<file path="config.mk">
export PLATFORM = asap7
export DESIGN_NAME = lc3b_control_ext_flat
export DESIGN_NICKNAME = d
export VERILOG_FILES = /design/src/rtl/lc3b_control_ext_pkg.sv /design/src/rtl/lc3b_control_ext_if.sv /design/src/rtl/lc3b_control_ext_mem_watchdog.sv /design/src/rtl/lc3b_control_ext.sv /design/src/flat_wrapper.sv
export SDC_FILE = /design/constraint.sdc
export NUM_CORES = 1
export LEC_CHECK = 0
export BUFFER_PORTS_ARGS = -buffer_cell BUFx2_ASAP7_75t_R
export CORE_MARGIN = 2.5
export CORE_UTILIZATION = 45
export CORNER = BC
export DETAILED_ROUTE_END_ITERATION = 10
export PLACE_DENSITY = 0.67
export SLEW_MARGIN = 20
export SYNTH_ARGS = -nofsm -noshare
export SYNTH_HDL_FRONTEND = slang
export SYNTH_SLANG_ARGS = --single-unit
</file>
<file path="constraint.sdc">
# times in ps, capacitances in fF
create_clock -name clk -period 330 [get_ports clk]
set_input_delay 16.5 -clock clk [delete_from_list [all_inputs] [get_ports clk]]
set_output_delay 16.5 -clock clk [all_outputs]
set_load 2 [all_outputs]
</file>
<file path="src/rtl/lc3b_control_ext_pkg.sv">
// Shared types for the extended LC-3b multicycle control unit: opcodes, ALU ops,
// datapath mux selects and controller states.
package lc3b_control_ext_pkg;

  // 4'b1010/4'b1011 are reserved; LDI/STI live in the RTI/SHF slots.
  typedef enum logic [3:0] {
    op_br   = 4'h0, op_add  = 4'h1, op_ldb = 4'h2, op_stb  = 4'h3,
    op_jsr  = 4'h4, op_and  = 4'h5, op_ldr = 4'h6, op_str  = 4'h7,
    op_ldi  = 4'h8, op_not  = 4'h9, op_jmp = 4'hc, op_sti  = 4'hd,
    op_lea  = 4'he, op_trap = 4'hf
  } lc3b_opcode;

  typedef enum logic [2:0] {
    alu_add, alu_and, alu_not, alu_pass, alu_sll, alu_srl, alu_sra
  } lc3b_aluop;

  typedef enum logic [1:0] {
    pcmux_plus2, pcmux_br_add, pcmux_alu, pcmux_mdr
  } lc3b_pcmux_sel;

  typedef enum logic [1:0] {
    marmux_alu, marmux_pc, marmux_trapvect, marmux_mdr
  } lc3b_marmux_sel;

  typedef enum logic [1:0] {
    regmux_alu, regmux_mdr, regmux_pc, regmux_br_add
  } lc3b_regmux_sel;

  typedef enum logic [4:0] {
    fetch1, fetch2, fetch3, decode,
    s_add, s_and, s_not, br, br_taken, calc_addr,
    ldr1, ldr2, ldb1, ldb2, str1, str2, stb1, stb2, ind1, ind2,
    s_lea, s_jmp, jsr1, jsr2, trap1, trap2, trap3, trap4,
    fault, illegal_state
  } lc3b_state;

  // States that hold a memory request open until mem_resp.
  function automatic logic is_mem_state(lc3b_state s);
    return s inside {fetch2, ldr1, ldb1, str2, stb2, ind1, trap3};
  endfunction

endpackage

</file>
<file path="src/rtl/lc3b_control_ext_if.sv">
// Control/status bundle between the LC-3b controller (master) and datapath/memory (slave).
interface lc3b_control_ext_if #(
  parameter int CNT_WIDTH = 32
);
  import lc3b_control_ext_pkg::*;

  logic [3:0]            opcode;
  logic                  ir11;
  logic                  branch_enable;
  logic                  mar_lsb;
  logic                  mem_resp;

  logic                  load_pc, load_ir, load_regfile, load_mar, load_mdr, load_cc;
  lc3b_pcmux_sel         pcmux_sel;
  lc3b_marmux_sel        marmux_sel;
  lc3b_regmux_sel        regfilemux_sel;
  logic                  destmux_sel, storemux_sel, alumux_sel, mdrmux_sel, ldbmux_sel;
  lc3b_aluop             aluop;
  logic                  mem_read, mem_write;
  logic [1:0]            mem_byte_enable;
  logic                  mem_error, illegal_op;
  logic [CNT_WIDTH-1:0]  instr_count;

  modport master (
    input  opcode, ir11, branch_enable, mar_lsb, mem_resp,
    output load_pc, load_ir, load_regfile, load_mar, load_mdr, load_cc,
           pcmux_sel, marmux_sel, regfilemux_sel,
           destmux_sel, storemux_sel, alumux_sel, mdrmux_sel, ldbmux_sel,
           aluop, mem_read, mem_write, mem_byte_enable,
           mem_error, illegal_op, instr_count
  );

  modport slave (
    output opcode, ir11, branch_enable, mar_lsb, mem_resp,
    input  load_pc, load_ir, load_regfile, load_mar, load_mdr, load_cc,
           pcmux_sel, marmux_sel, regfilemux_sel,
           destmux_sel, storemux_sel, alumux_sel, mdrmux_sel, ldbmux_sel,
           aluop, mem_read, mem_write, mem_byte_enable,
           mem_error, illegal_op, instr_count
  );

endinterface

</file>
<file path="src/rtl/lc3b_control_ext_mem_watchdog.sv">
// Memory-wait watchdog: counts unanswered cycles of a memory state and pulses
// timeout on the cycle the count would reach MEM_TIMEOUT (0 disables it).
module lc3b_control_ext_mem_watchdog #(
  parameter int MEM_TIMEOUT = 255
) (
  input  logic clk,
  input  logic reset,
  input  logic start,
  input  logic waiting,
  input  logic mem_resp,
  output logic timeout
);

  localparam int CW = (MEM_TIMEOUT > 255) ? $clog2(MEM_TIMEOUT + 1) : 8;

  logic [CW-1:0] cnt_q, cnt_d;

  always_comb begin
    cnt_d = cnt_q;
    if (start)
      cnt_d = '0;
    else if (waiting && !mem_resp && (cnt_q != '1))
      cnt_d = cnt_q + CW'(1);
  end

  always_ff @(posedge clk or posedge reset) begin
    if (reset) cnt_q <= '0;
    else       cnt_q <= cnt_d;
  end

  // cnt_q holds earlier misses; a response this cycle always beats the timeout.
  assign timeout = (MEM_TIMEOUT != 0) && waiting && !mem_resp &&
                   (cnt_q == CW'(MEM_TIMEOUT - 1));

endmodule

</file>
<file path="src/rtl/lc3b_control_ext.sv">
// Multicycle control FSM for the extended LC-3b datapath, with memory watchdog,
// optional LDI/STI support and a retired-instruction counter.
module lc3b_control_ext
  import lc3b_control_ext_pkg::*;
#(
  parameter int MEM_TIMEOUT     = 255,
  parameter int ENABLE_INDIRECT = 1,
  parameter int CNT_WIDTH       = 32
) (
  input  logic                clk,
  input  logic                reset,
  lc3b_control_ext_if.master  ctl
);

  localparam bit IND_EN = (ENABLE_INDIRECT != 0);

  lc3b_state            state_q, state_d;
  logic                 mem_error_q, mem_error_d;
  logic                 illegal_op_q, illegal_op_d;
  logic [CNT_WIDTH-1:0] instr_count_q, instr_count_d;
  logic                 wd_start, wd_waiting, wd_timeout;

  assign wd_waiting = is_mem_state(state_q);
  assign wd_start   = is_mem_state(state_d) && (state_d != state_q);

  lc3b_control_ext_mem_watchdog #(.MEM_TIMEOUT(MEM_TIMEOUT)) u_wdog (
    .clk      (clk),
    .reset    (reset),
    .start    (wd_start),
    .waiting  (wd_waiting),
    .mem_resp (ctl.mem_resp),
    .timeout  (wd_timeout)
  );

  always_comb begin
    state_d         = state_q;
    mem_error_d     = mem_error_q;
    illegal_op_d    = illegal_op_q;
    instr_count_d   = instr_count_q;

    ctl.load_pc         = 1'b0;
    ctl.load_ir         = 1'b0;
    ctl.load_regfile    = 1'b0;
    ctl.load_mar        = 1'b0;
    ctl.load_mdr        = 1'b0;
    ctl.load_cc         = 1'b0;
    ctl.pcmux_sel       = pcmux_plus2;
    ctl.marmux_sel      = marmux_alu;
    ctl.regfilemux_sel  = regmux_alu;
    ctl.destmux_sel     = 1'b0;
    ctl.storemux_sel    = 1'b0;
    ctl.alumux_sel      = 1'b0;
    ctl.mdrmux_sel      = 1'b0;
    ctl.ldbmux_sel      = 1'b0;
    ctl.aluop           = alu_add;
    ctl.mem_read        = 1'b0;
    ctl.mem_write       = 1'b0;
    ctl.mem_byte_enable = 2'b11;

    case (state_q)
      fetch1: begin
        ctl.load_mar   = 1'b1;
        ctl.marmux_sel = marmux_pc;
        ctl.load_pc    = 1'b1;
        state_d        = fetch2;
      end
      fetch2: begin
        ctl.mem_read   = 1'b1;
        ctl.mdrmux_sel = 1'b1;
        ctl.load_mdr   = 1'b1;
        if (ctl.mem_resp) state_d = fetch3;
      end
      fetch3: begin
        ctl.load_ir = 1'b1;
        state_d     = decode;
      end
      decode: begin
        case (ctl.opcode)
          op_add:  state_d = s_add;
          op_and:  state_d = s_and;
          op_not:  state_d = s_not;
          op_br:   state_d = br;
          op_ldr, op_ldb, op_str, op_stb: state_d = calc_addr;
          op_ldi, op_sti: begin
            if (IND_EN) state_d = calc_addr;
            else begin
              state_d      = illegal_state;
              illegal_op_d = 1'b1;
            end
          end
          op_lea:  state_d = s_lea;
          op_jmp:  state_d = s_jmp;
          op_jsr:  state_d = jsr1;
          op_trap: state_d = trap1;
          default: begin
            state_d      = illegal_state;
            illegal_op_d = 1'b1;
          end
        endcase
      end
      s_add, s_and, s_not: begin
        ctl.aluop        = (state_q == s_add) ? alu_add :
                           (state_q == s_and) ? alu_and : alu_not;
        ctl.load_regfile = 1'b1;
        ctl.load_cc      = 1'b1;
        state_d          = fetch1;
      end
      br:       state_d = ctl.branch_enable ? br_taken : fetch1;
      br_taken: begin
        ctl.load_pc   = 1'b1;
        ctl.pcmux_sel = pcmux_br_add;
        state_d       = fetch1;
      end
      calc_addr: begin
        ctl.alumux_sel = 1'b1;
        ctl.load_mar   = 1'b1;
        case (ctl.opcode)
          op_ldr:  state_d = ldr1;
          op_ldb:  state_d = ldb1;
          op_str:  state_d = str1;
          op_stb:  state_d = stb1;
          default: state_d = ind1;
        endcase
      end
      ldr1, ldb1, ind1, trap3: begin
        ctl.mem_read   = 1'b1;
        ctl.mdrmux_sel = 1'b1;
        ctl.load_mdr   = 1'b1;
        if (ctl.mem_resp)
          state_d = (state_q == ldr1) ? ldr2 :
                    (state_q == ldb1) ? ldb2 :
                    (state_q == ind1) ? ind2 : trap4;
      end
      ldr2, ldb2: begin
        ctl.regfilemux_sel = regmux_mdr;
        ctl.ldbmux_sel     = (state_q == ldb2);
        ctl.load_regfile   = 1'b1;
        ctl.load_cc        = 1'b1;
        state_d            = fetch1;
      end
      // The datapath copies the low source byte into both MDR lanes for STB.
      str1, stb1: begin
        ctl.storemux_sel = 1'b1;
        ctl.aluop        = alu_pass;
        ctl.load_mdr     = 1'b1;
        state_d          = (state_q == str1) ? str2 : stb2;
      end
      str2, stb2: begin
        ctl.mem_write = 1'b1;
        if (state_q == stb2) ctl.mem_byte_enable = ctl.mar_lsb ? 2'b10 : 2'b01;
        if (ctl.mem_resp) state_d = fetch1;
      end
      ind2: begin
        ctl.load_mar   = 1'b1;
        ctl.marmux_sel = marmux_mdr;
        state_d        = (ctl.opcode == op_ldi) ? ldr1 : str1;
      end
      s_lea: begin
        ctl.regfilemux_sel = regmux_br_add;
        ctl.load_regfile   = 1'b1;
        ctl.load_cc        = 1'b1;
        state_d            = fetch1;
      end
      s_jmp: begin
        ctl.aluop     = alu_pass;
        ctl.load_pc   = 1'b1;
        ctl.pcmux_sel = pcmux_alu;
        state_d       = fetch1;
      end
      jsr1, trap1: begin
        ctl.destmux_sel    = 1'b1;
        ctl.regfilemux_sel = regmux_pc;
        ctl.load_regfile   = 1'b1;
        state_d            = (state_q == jsr1) ? jsr2 : trap2;
      end
      // BaseR is read after the R7 write, so JSRR R7 jumps to the new R7.
      jsr2: begin
        ctl.aluop     = alu_pass;
        ctl.load_pc   = 1'b1;
        ctl.pcmux_sel = ctl.ir11 ? pcmux_br_add : pcmux_alu;
        state_d       = fetch1;
      end
      trap2: begin
        ctl.load_mar   = 1'b1;
        ctl.marmux_sel = marmux_trapvect;
        state_d        = trap3;
      end
      trap4: begin
        ctl.load_pc   = 1'b1;
        ctl.pcmux_sel = pcmux_mdr;
        state_d       = fetch1;
      end
      default: ;
    endcase

    if (wd_timeout) begin
      state_d     = fault;
      mem_error_d = 1'b1;
    end

    if ((state_d == fetch1) && (state_q != fetch1))
      instr_count_d = instr_count_q + CNT_WIDTH'(1);
  end

  always_ff @(posedge clk or posedge reset) begin
    if (reset) begin
      state_q       <= fetch1;
      mem_error_q   <= 1'b0;
      illegal_op_q  <= 1'b0;
      instr_count_q <= '0;
    end else begin
      state_q       <= state_d;
      mem_error_q   <= mem_error_d;
      illegal_op_q  <= illegal_op_d;
      instr_count_q <= instr_count_d;
    end
  end

  assign ctl.mem_error   = mem_error_q;
  assign ctl.illegal_op  = illegal_op_q;
  assign ctl.instr_count = instr_count_q;

endmodule

</file>
<file path="src/flat_wrapper.sv">
// flat-port wrapper written by rule: the top's interface ports become plain ports
module lc3b_control_ext_flat import lc3b_control_ext_pkg::*;
#(
  parameter int MEM_TIMEOUT     = 255,
  parameter int ENABLE_INDIRECT = 1,
  parameter int CNT_WIDTH       = 32
)
  (clk, reset, ctl_opcode, ctl_ir11, ctl_branch_enable, ctl_mar_lsb, ctl_mem_resp, ctl_load_pc, ctl_load_ir, ctl_load_regfile, ctl_load_mar, ctl_load_mdr, ctl_load_cc, ctl_pcmux_sel, ctl_marmux_sel, ctl_regfilemux_sel, ctl_destmux_sel, ctl_storemux_sel, ctl_alumux_sel, ctl_mdrmux_sel, ctl_ldbmux_sel, ctl_aluop, ctl_mem_read, ctl_mem_write, ctl_mem_byte_enable, ctl_mem_error, ctl_illegal_op, ctl_instr_count);
  lc3b_control_ext_if #(.CNT_WIDTH(CNT_WIDTH)) ctl_i ();
  input  logic clk;
  input  logic reset;
  input wire logic [$bits(ctl_i.opcode)-1:0] ctl_opcode;
  input wire logic [$bits(ctl_i.ir11)-1:0] ctl_ir11;
  input wire logic [$bits(ctl_i.branch_enable)-1:0] ctl_branch_enable;
  input wire logic [$bits(ctl_i.mar_lsb)-1:0] ctl_mar_lsb;
  input wire logic [$bits(ctl_i.mem_resp)-1:0] ctl_mem_resp;
  output wire logic [$bits(ctl_i.load_pc)-1:0] ctl_load_pc;
  output wire logic [$bits(ctl_i.load_ir)-1:0] ctl_load_ir;
  output wire logic [$bits(ctl_i.load_regfile)-1:0] ctl_load_regfile;
  output wire logic [$bits(ctl_i.load_mar)-1:0] ctl_load_mar;
  output wire logic [$bits(ctl_i.load_mdr)-1:0] ctl_load_mdr;
  output wire logic [$bits(ctl_i.load_cc)-1:0] ctl_load_cc;
  output wire logic [$bits(ctl_i.pcmux_sel)-1:0] ctl_pcmux_sel;
  output wire logic [$bits(ctl_i.marmux_sel)-1:0] ctl_marmux_sel;
  output wire logic [$bits(ctl_i.regfilemux_sel)-1:0] ctl_regfilemux_sel;
  output wire logic [$bits(ctl_i.destmux_sel)-1:0] ctl_destmux_sel;
  output wire logic [$bits(ctl_i.storemux_sel)-1:0] ctl_storemux_sel;
  output wire logic [$bits(ctl_i.alumux_sel)-1:0] ctl_alumux_sel;
  output wire logic [$bits(ctl_i.mdrmux_sel)-1:0] ctl_mdrmux_sel;
  output wire logic [$bits(ctl_i.ldbmux_sel)-1:0] ctl_ldbmux_sel;
  output wire logic [$bits(ctl_i.aluop)-1:0] ctl_aluop;
  output wire logic [$bits(ctl_i.mem_read)-1:0] ctl_mem_read;
  output wire logic [$bits(ctl_i.mem_write)-1:0] ctl_mem_write;
  output wire logic [$bits(ctl_i.mem_byte_enable)-1:0] ctl_mem_byte_enable;
  output wire logic [$bits(ctl_i.mem_error)-1:0] ctl_mem_error;
  output wire logic [$bits(ctl_i.illegal_op)-1:0] ctl_illegal_op;
  output wire logic [$bits(ctl_i.instr_count)-1:0] ctl_instr_count;
  assign ctl_i.opcode = ctl_opcode;
  assign ctl_i.ir11 = ctl_ir11;
  assign ctl_i.branch_enable = ctl_branch_enable;
  assign ctl_i.mar_lsb = ctl_mar_lsb;
  assign ctl_i.mem_resp = ctl_mem_resp;
  assign ctl_load_pc = ctl_i.load_pc;
  assign ctl_load_ir = ctl_i.load_ir;
  assign ctl_load_regfile = ctl_i.load_regfile;
  assign ctl_load_mar = ctl_i.load_mar;
  assign ctl_load_mdr = ctl_i.load_mdr;
  assign ctl_load_cc = ctl_i.load_cc;
  assign ctl_pcmux_sel = ctl_i.pcmux_sel;
  assign ctl_marmux_sel = ctl_i.marmux_sel;
  assign ctl_regfilemux_sel = ctl_i.regfilemux_sel;
  assign ctl_destmux_sel = ctl_i.destmux_sel;
  assign ctl_storemux_sel = ctl_i.storemux_sel;
  assign ctl_alumux_sel = ctl_i.alumux_sel;
  assign ctl_mdrmux_sel = ctl_i.mdrmux_sel;
  assign ctl_ldbmux_sel = ctl_i.ldbmux_sel;
  assign ctl_aluop = ctl_i.aluop;
  assign ctl_mem_read = ctl_i.mem_read;
  assign ctl_mem_write = ctl_i.mem_write;
  assign ctl_mem_byte_enable = ctl_i.mem_byte_enable;
  assign ctl_mem_error = ctl_i.mem_error;
  assign ctl_illegal_op = ctl_i.illegal_op;
  assign ctl_instr_count = ctl_i.instr_count;
  lc3b_control_ext #(.MEM_TIMEOUT(MEM_TIMEOUT), .ENABLE_INDIRECT(ENABLE_INDIRECT), .CNT_WIDTH(CNT_WIDTH)) u_core (.clk(clk), .reset(reset), .ctl(ctl_i));
endmodule
</file>
==> results.cfg, run 1 <==
[timing]
setup_viol = 0
maxSlewHeadroom_pct = 62.07
slew_viol_final = 0
worst_pin_slew_ps = 121.4
period_minus_slack_ps = 327.5
skew_ps = 4.663
setup-tns-final_ps = 0
min_period_over_period_pct = 99.24
rsz0062_at_grt = no
max_freq_mhz = 3053
hold_violations = 0

[global_route]
gr-total-overflow = 0
first_global_vias = 3794
grt_max_degree = 48
grt_pass1_wl_mm = 1.950
track_usage_pct = 5.553

[drt]
routedWlPerCell_microns = 2.061
viasPerCell = 7.066
wirelength_mm = 1.224
m2_length_microns = 425
ant_nets = 0
route.m4.wl_microns = 112
vias = 4197
m3_length_microns = 649
first_pass_iters = 3
drc_errors = 0
drtIter0Drc = 198

[logic_synthesis]
synth.area.top_cells = DFFASRHQNx1, XNOR2x2, OR3x1, OR4x1, INVx1
async_flop_share_pct = 100.0
syn_avg_cell_area_sq_um = 0.1341
yosys_warnings = 1
ys_ff_latch = 47
yosys_most_used_dff = DFFASRHQNx1
synth_area_leader_cell = DFFASRHQNx1
syn_inst = 409
synth_top_area_share_pct = 32.47
yosysUniqueCellTypes = 45
syn-cell-area_sq_um = 54.87
yosysSeqAreaShare_pct = 32.47

[floorplan]
start_util_pct = 46.34
ios = 68
core_sq_um = 118.4
die_w_microns = 16.04
die_h_microns = 16.04
rows = 40
fp.dieArea_sq_um = 257.3

[finish]
multi_input_area_sq_um = 31.46
drive_above_1_share_pct = 35.99
register_area_sq_um = 17.82
final_cell_mix = BUFx2, INVx1, DFFASRHQNx1, TIEHIx1, OR3x1
layout_commonest_cell = BUFx2
n_fill_cell = 669
nets = 523
area_growth_pct = 16.63
diodes = 0
instances_no_fill = 594
fin_area_sq_um = 63.99

[worst_setup_path]
arrival_ps = 359
rr_endpoint = u_core.ctl.instr_count[13]
crit_buf_inv = 4
ff2ff_setup_slack_ps = 2
cp-startpoint = u_core.state_q[2]
reg2reg_depth = 11
critPathTopFamily = simple AND/OR/NAND/NOR gates
cp_max_fo = 23
path_cells = BUFx6f, INVx5, OR5x2, INVx3, AO221x1, OR4x1, OR4x1, OR5x2, BUFx6f, OR5x1, XNOR2x2
setup.worst_path.start_class = register
slowest_delay_ps = 45
cp-end-kind = register
path_class = reg -> reg
cp.required_ps = 361
rr_startpoint = u_core.state_q[2]
slowest_stage = DFFASRHQNx1

[placed_design]
dpl_cell_area_sq_um = 62.81
dp.cells = 584
portBuffers = 66
hpwl_microns = 961.4
gp_congestion = 0.5247

[power_and_ir_drop]
total_power_uw = 1244
p_per_area_nw_per_um2 = 19440
irDropWorstVdd_mv = 4.872
leakagePower_uw = 0.03647

[hold_path]
hp-start = ctl_opcode[3]
whs_path_depth = 3
min_path_type = in -> reg
whs_endpoint = u_core.ctl.illegal_op

[clock_network]
clockBufferDepth = 2
cts_root_buf = BUFx4
clock_sinks = 47
clk_pin_slew_ps = 21
cts_tree = done
clock_latency_ps = 45
htree_num_levels = 2
cts_inserted_buffers = 5

[job]
drv_cap = 0

[outcome]
status = complete, no violations
## state kept, by name (all words and copies together), names as in the netlist
| name | count |
|---|---|
| u_core.ctl.illegal_op | 1 |
| u_core.ctl.instr_count | 32 |
| u_core.ctl.mem_error | 1 |
| u_core.state_q | 5 |
| u_core.u_wdog.cnt_q | 8 |
## stage by stage
step                hold slack (ps)  setup slack [ps]  utilization (%)
detailed placement            37.42             11.36            53.05
global route                  4.846            0.1214            54.05
floorplan                     29.51             30.11                -
CTS                           3.621             7.251            53.89
finish                        5.572             2.496            54.05
global placement              37.57             11.15            53.05
## layout make-up
class | count | share of cell area [%]
Multi-Input combinational cell | 273 | 49.17
Sequential cell | 47 | 27.84
Tie cell | 48 | 3.281
Timing Repair Buffer | 84 | 10.50
Clock inverter | 3 | 0.7519
Clock buffer | 5 | 0.7974
Tap cell | 80 | 3.645
Inverter | 54 | 4.010
## how the worst max path moves through the flow
stage	end	slack [ps]	cells past startpoint
2_1_floorplan	u_core.ctl.instr_count[20]	30	10
3_3_place_gp	u_core.ctl.instr_count[13]	11	11
3_5_place_dp	u_core.ctl.instr_count[13]	11	11
4_1_cts	u_core.ctl.instr_count[13]	7	11
5_1_grt	u_core.ctl.instr_count[13]	0.1	10
6_report	u_core.ctl.instr_count[13]	2	11
## worst register-to-register path: cells and delay by family (launching register included)
| family | cells | stage delay (ps) |
|---|---|---|
| compound gates | 1 | 21 |
| simple gates | 5 | 155 |
| xor+xnor | 1 | 22 |
| flops | 1 | 45 |
| buf+inv | 4 | 72 |
## layer usage
layer | track usage [%] | part of all wire, %
M2 | 11.54 | 35
M3 | 12.13 | 53
M4 | 1.802 | 9.2
M5 | 1.207 | 3.0
M6 | 0 | 0
M7 | 0 | 0
## repair_timing
action	in CTS	in global routing
hold endpoints to repair	0	2
setup buffers	0	1
gates resized for setup	0	2
setup endpoints to repair	0	1
hold buffers	0	1
## cells in the mapped netlist (7+ instances only)
cell,n
AOI21x1,11
NAND2x1,18
AO32x1,7
AND4x1,10
OR3x1,27
OAI21x1,8
INVx1,47
XNOR2x2,23
AND2x2,17
OR4x1,22
XNOR2x1,10
DFFASRHQNx1,47
OA31x2,8
NOR2x1,11
OA21x2,11
OR5x1,9
BUFx2,19
AO21x1,20
AND3x1,21
## report_power, final
part	switching [uW]	total, uW	leakage [uW]	internal (uW)
Combinational	479	865	0.0308	386
Clock	78.2	121	0.000589	43.2
Sequential	41.5	257	0.00510	216
Total	599	1240	0.0365	645
## kinds of logic (layout without fill, tap and decap cells)
kind of cell | count (synthesis) | count (layout) | share of synthesized area (%)
buffers and inverters | 87 | 146 | 10.02
AOI/OAI and AO/OA | 86 | 86 | 20.04
other | 2 | 48 | 0.1594
and+or+nand+nor | 149 | 149 | 25.94
xor gates and xnor gates | 38 | 38 | 11.37
DFF | 47 | 47 | 32.47
(Power assumes the default switching activity.)
==> run 2: changes to the inputs <==
--- a/config.mk
+++ b/config.mk
@@ -11,6 +11,7 @@
 export CORNER = BC
 export DETAILED_ROUTE_END_ITERATION = 10
 export PLACE_DENSITY = 0.67
+export RECOVER_POWER = 50
 export SLEW_MARGIN = 20
 export SYNTH_ARGS = -nofsm -noshare
 export SYNTH_HDL_FRONTEND = slang
==> constraint.sdc (replaced) <==
# times in ps, capacitances in fF
create_clock -name clk -period 330 [get_ports clk]
set_input_delay 16.5 -clock clk [delete_from_list [all_inputs] [get_ports clk]]
set_output_delay 16.5 -clock clk [all_outputs]
set_load 1 [all_outputs]
==> run 2 against run 1 <==
  * Non-clock buffer count unchanged
  * Global-route usage unchanged
  * Register-to-register slack about the same
  * Via count unchanged
  * Sequential power about the same
  * Highest routed layer unchanged
==> results.cfg, run 2 (same netlist as run 1, synthesis figures left out) <==
[outcome]
status = complete, no violations

[drt]
drc_errors = 0
ant_nets = 0
first_pass_iters = 3
viasPerCell = 7.066
wirelength_mm = 1.224
vias = 4197
routedWlPerCell_microns = 2.061
drtIter0Drc = 198

[finish]
fin_area_sq_um = 63.98
multi_input_area_sq_um = 31.46
layout_commonest_cell = BUFx2
area_growth_pct = 16.61
final_cell_mix = BUFx2, INVx1, DFFASRHQNx1, TIEHIx1, OR3x1
drive_above_1_share_pct = 35.99
instances_no_fill = 594
register_area_sq_um = 17.82
diodes = 0
largest_reg_flops = 32
nets = 523
n_fill_cell = 669

[worst_setup_path]
rr_endpoint = u_core.ctl.instr_count[13]
rr_startpoint = u_core.state_q[2]
cp.required_ps = 361
setup.worst_path.start_class = register
reg2reg_depth = 11
arrival_ps = 359
cp-end-kind = register
ff2ff_setup_slack_ps = 2
cp_max_fo = 23
path_class = reg -> reg

[power_and_ir_drop]
irDropWorstVdd_mv = 4.836
p_int_uw = 644.1
seqPwrFrac_pct = 21.1
leakagePower_uw = 0.03645
p_per_area_nw_per_um2 = 19080
clkPwrFrac_pct = 10.0
combPwrFrac_pct = 68.9
switching_share_pct = 47.22
p_switching_uw = 576.3
total_power_uw = 1220

[placed_design]
gp_congestion = 0.5247
dp.cells = 584
dpl_cell_area_sq_um = 62.81
portBuffers = 66
hpwl_microns = 961.4

[clock_network]
clk_pin_slew_ps = 21
clockBufferDepth = 2
cts_tree = done
clock_latency_ps = 45
clock_sinks = 47
htree_num_levels = 2
cts_inserted_buffers = 5
cts_root_buf = BUFx4

[timing]
setup-tns-final_ps = 0
skew_ps = 4.663
hold_ws_ps = 5.572
slew_viol_final = 0
max_freq_mhz = 3053
rsz0062_at_grt = no
hold_violations = 0
maxSlewHeadroom_pct = 48.31
period_minus_slack_ps = 327.5
worst_pin_slew_ps = 165.4
setup_viol = 0
min_period_over_period_pct = 99.24

[hold_path]
hp-start = ctl_opcode[3]
min_path_type = in -> reg
whs_path_depth = 3
whs_endpoint = u_core.ctl.illegal_op

[floorplan]
die_h_microns = 16.04
ios = 68
core_sq_um = 118.4
fp.dieArea_sq_um = 257.3
die_w_microns = 16.04
rows = 40
start_util_pct = 46.34

[global_route]
first_global_vias = 3794
grt_pass1_wl_mm = 1.950
gr-total-overflow = 0
grt_max_degree = 48
track_usage_pct = 5.553

[job]
drv_cap = 0
[run 2: cell type report]
| class | count | area share [%] |
|---|---|---|
| Timing Repair Buffer | 84 | 10.48 |
| Multi-Input combinational cell | 273 | 49.18 |
| Inverter | 54 | 4.011 |
| Tap cell | 80 | 3.646 |
| Tie cell | 48 | 3.282 |
| Clock buffer | 5 | 0.7976 |
| Sequential cell | 47 | 27.85 |
| Clock inverter | 3 | 0.7521 |
[run 2: power groups by stage]
| stage | registers [uW] | clock network (uW) | logic (uW) |
|---|---|---|---|
| after floorplan | 258 | 0 | 725 |
| after global placement | 262 | 0 | 835 |
| after detailed placement | 263 | 0 | 839 |
| after CTS | 258 | 124 | 841 |
| after global routing | 261 | 130 | 881 |
| final | 257 | 121 | 841 |
[run 2: metal layers]
metal,GRT usage [%],share of wire (%),wire (microns)
M7,0,0,0
M6,0,0,0
M5,1.207,3.0,37
M4,1.802,9.2,112
M3,12.13,53,649
M2,11.54,35,425
[run 2: worst max path at each step]
stage	startpoint	slack [ps]	cells past startpoint	to
2_1_floorplan	u_core.state_q[0]	30	10	u_core.ctl.instr_count[20]
3_3_place_gp	u_core.state_q[0]	11	11	u_core.ctl.instr_count[13]
3_5_place_dp	u_core.state_q[1]	11	11	u_core.ctl.instr_count[13]
4_1_cts	u_core.state_q[2]	7	11	u_core.ctl.instr_count[13]
5_1_grt	u_core.state_q[1]	0.1	10	u_core.ctl.instr_count[13]
6_report	u_core.state_q[2]	2	11	u_core.ctl.instr_count[13]
[run 2: critical path, cell delays in order (launching register included)]
cell	delay, ps
DFFASRHQNx1	45
BUFx6f	19
INVx5	16
OR5x2	25
INVx3	9
AO221x1	21
OR4x1	31
OR4x1	26
OR5x2	34
BUFx6f	21
OR5x1	36
XNOR2x2	22
[run 2: what timing repair did]
item	CTS	global route
hold endpoints to repair	0	2
resized for setup	0	2
setup buffers	0	1
endpoints found under the setup margin	0	1
hold buffers	0	1
[run 2: per-stage QoR]
stage	setup WS (ps)	utilization (%)
2_1_floorplan	30.20	-
3_5_place_dp	11.36	53.05
4_1_cts	7.251	53.89
3_3_place_gp	11.15	53.05
5_1_grt	0.1214	54.04
6_report	2.496	54.04
==> run 3: changes to the inputs <==
--- a/config.mk
+++ b/config.mk
@@ -6,6 +6,7 @@
 export NUM_CORES = 1
 export LEC_CHECK = 0
 export BUFFER_PORTS_ARGS = -buffer_cell BUFx2_ASAP7_75t_R
+export CORE_ASPECT_RATIO = 1.1
 export CORE_MARGIN = 2.5
 export CORE_UTILIZATION = 45
 export CORNER = BC
==> run 3 against run 2 <==
  * Power grew 1.7%
  * Maximum frequency grew 1.4%
  * Sequential share of layout area shrank 0.25 points
  * Clock power is essentially flat
  * Combinational power grew 2.9%
  * Die area is essentially flat
  * Non-clock buffer count grew 5
  * Global-route usage grew 0.13 points
  * Flip-flop and latch count is the same
  * Final cell count grew 1.5%
==> results.cfg, run 3 (same netlist as run 1, synthesis figures left out) <==
[hold_path]
whs_path_depth = 3
min_path_type = in -> reg

[floorplan]
rows = 42
start_util_pct = 46.18
fp.dieArea_sq_um = 257.4
ios = 68
die_w_microns = 15.53
die_h_microns = 16.58
core_sq_um = 118.8

[job]
drv_cap = 0

[placed_design]
dp.cells = 588
portBuffers = 66
dpl_cell_area_sq_um = 62.93
gp_congestion = 0.5385
hpwl_microns = 970.2

[drt]
drc_errors = 0
routedWlPerCell_microns = 2.053
m3_length_microns = 646
drtIter0Drc = 188
route.m4.wl_microns = 129
wirelength_mm = 1.238
vias = 4166
viasPerCell = 6.909
ant_nets = 0
first_pass_iters = 3
m2_length_microns = 427

[global_route]
gr-total-overflow = 0
track_usage_pct = 5.686
first_global_vias = 3833
grt_pass1_wl_mm = 1.979
grt_max_degree = 48

[worst_setup_path]
setup.worst_path.start_class = register
path_class = reg -> reg
cp-end-kind = register
crit_buf_inv = 3
cp.required_ps = 361
critPathMostFrequentCell = BUFx6f
path_cells = BUFx6f, AND2x2, OA211x2, OAI21x1, AOI21x1, AO31x2, INVx4, OR5x2, BUFx6f, OR5x1, XNOR2x2
cp_max_fo = 24
reg2reg_depth = 11
critPathTopFamily = simple AND/OR/NAND/NOR gates
slowest_delay_ps = 48
cp.depth = 11
slowest_stage = DFFASRHQNx1
arrival_ps = 354

[timing]
worst_pin_slew_ps = 163.0
maxSlewHeadroom_pct = 49.05
min_period_over_period_pct = 97.90
setup_viol = 0
slew_viol_final = 0
skew_ps = 3.514
period_minus_slack_ps = 323.1
max_freq_mhz = 3095
hold_violations = 0

[finish]
fin_area_sq_um = 64.56
n_fill_cell = 652
multi_input_area_sq_um = 31.45
largest_reg_flops = 32
layout_commonest_cell = BUFx2
nets = 528
register_area_sq_um = 17.82
utilization_pct = 54.34
area_growth_pct = 17.67
instances_no_fill = 603
drive_above_1_share_pct = 36.42
final_cell_mix = BUFx2, INVx1, DFFASRHQNx1, TIEHIx1, OR3x1
diodes = 0

[power_and_ir_drop]
irDropWorstVdd_mv = 6.157
p_per_area_nw_per_um2 = 19230
leakagePower_uw = 0.03706

[clock_network]
cts_inserted_buffers = 5
cts_root_buf = BUFx4
clockBufferDepth = 2
clk_pin_slew_ps = 22
clock_sinks = 47
htree_num_levels = 2
cts_tree = done
clock_latency_ps = 45

[outcome]
status = complete, no violations
==> run 3: worst register-to-register path, stage by stage, from the launching register on <==
cell and delay [ps]:
DFFASRHQNx1 48, BUFx6f 22, AND2x2 30, OA211x2 23, OAI21x1 11, AOI21x1 22, AO31x2 30, INVx4 8
OR5x2 36, BUFx6f 21, OR5x1 37, XNOR2x2 21
==> run 3: layer usage <==
| layer | share of wire, % | GRT usage, % |
|---|---|---|
| M2 | 34 | 11.83 |
| M6 | 0 | 0 |
| M7 | 0 | 0 |
| M3 | 52 | 11.99 |
| M5 | 2.7 | 1.417 |
| M4 | 10 | 2.198 |
==> run 3: final timing paths <==
kind | start | to | slack (ps)
max in group asynchronous | reset | u_core.state_q[2] | 280
min in group asynchronous | reset | u_core.ctl.instr_count[16] | 14
hold / removal | ctl_opcode[1] | u_core.ctl.illegal_op | 4
setup / recovery | u_core.state_q[0] | u_core.ctl.instr_count[13] | 7
setup reg to reg | u_core.state_q[0] | u_core.ctl.instr_count[13] | 7
hold reg to reg | u_core.ctl.mem_error | u_core.ctl.mem_error | 38
==> run 3: final cells by class <==
| class | instances | share of cell area (%) |
|---|---|---|
| multi-input cells | 273 | 48.71 |
| flip-flops and latches | 47 | 27.60 |
| repair buffers | 89 | 11.16 |
| inverters | 54 | 3.952 |
| well taps | 84 | 3.794 |
| tie cells | 48 | 3.252 |
| clock buffers | 5 | 0.7904 |
| clock inverters | 3 | 0.7453 |
==> run 3: what timing repair did <==
item,CTS,global route
setup buffers,0,6
endpoints found under the hold margin,0,1
resized for setup,0,1
hold buffers,0,1
endpoints found under the setup margin,0,1
==> run 3: where the power goes <==
part | internal [uW] | switching (uW)
Combinational | 400 | 465
Clock | 43.2 | 78.9
Sequential | 216 | 38.2
Total | 659 | 582
==> run 3: through the flow <==
| step | setup TNS (ps) | total power, uW | setup slack, ps | hold WS, ps |
|---|---|---|---|---|
| finish | 0 | 1241 | 6.943 | 4.258 |
| detailed placement | 0 | 1100 | 10.32 | 38.29 |
| floorplan | 0 | 983.3 | 30.20 | 29.49 |
| global route | -0.2742 | 1293 | -0.2742 | 2.195 |
| global placement | 0 | 1096 | 11.62 | 37.70 |
| CTS | 0 | 1222 | 6.192 | 1.231 |
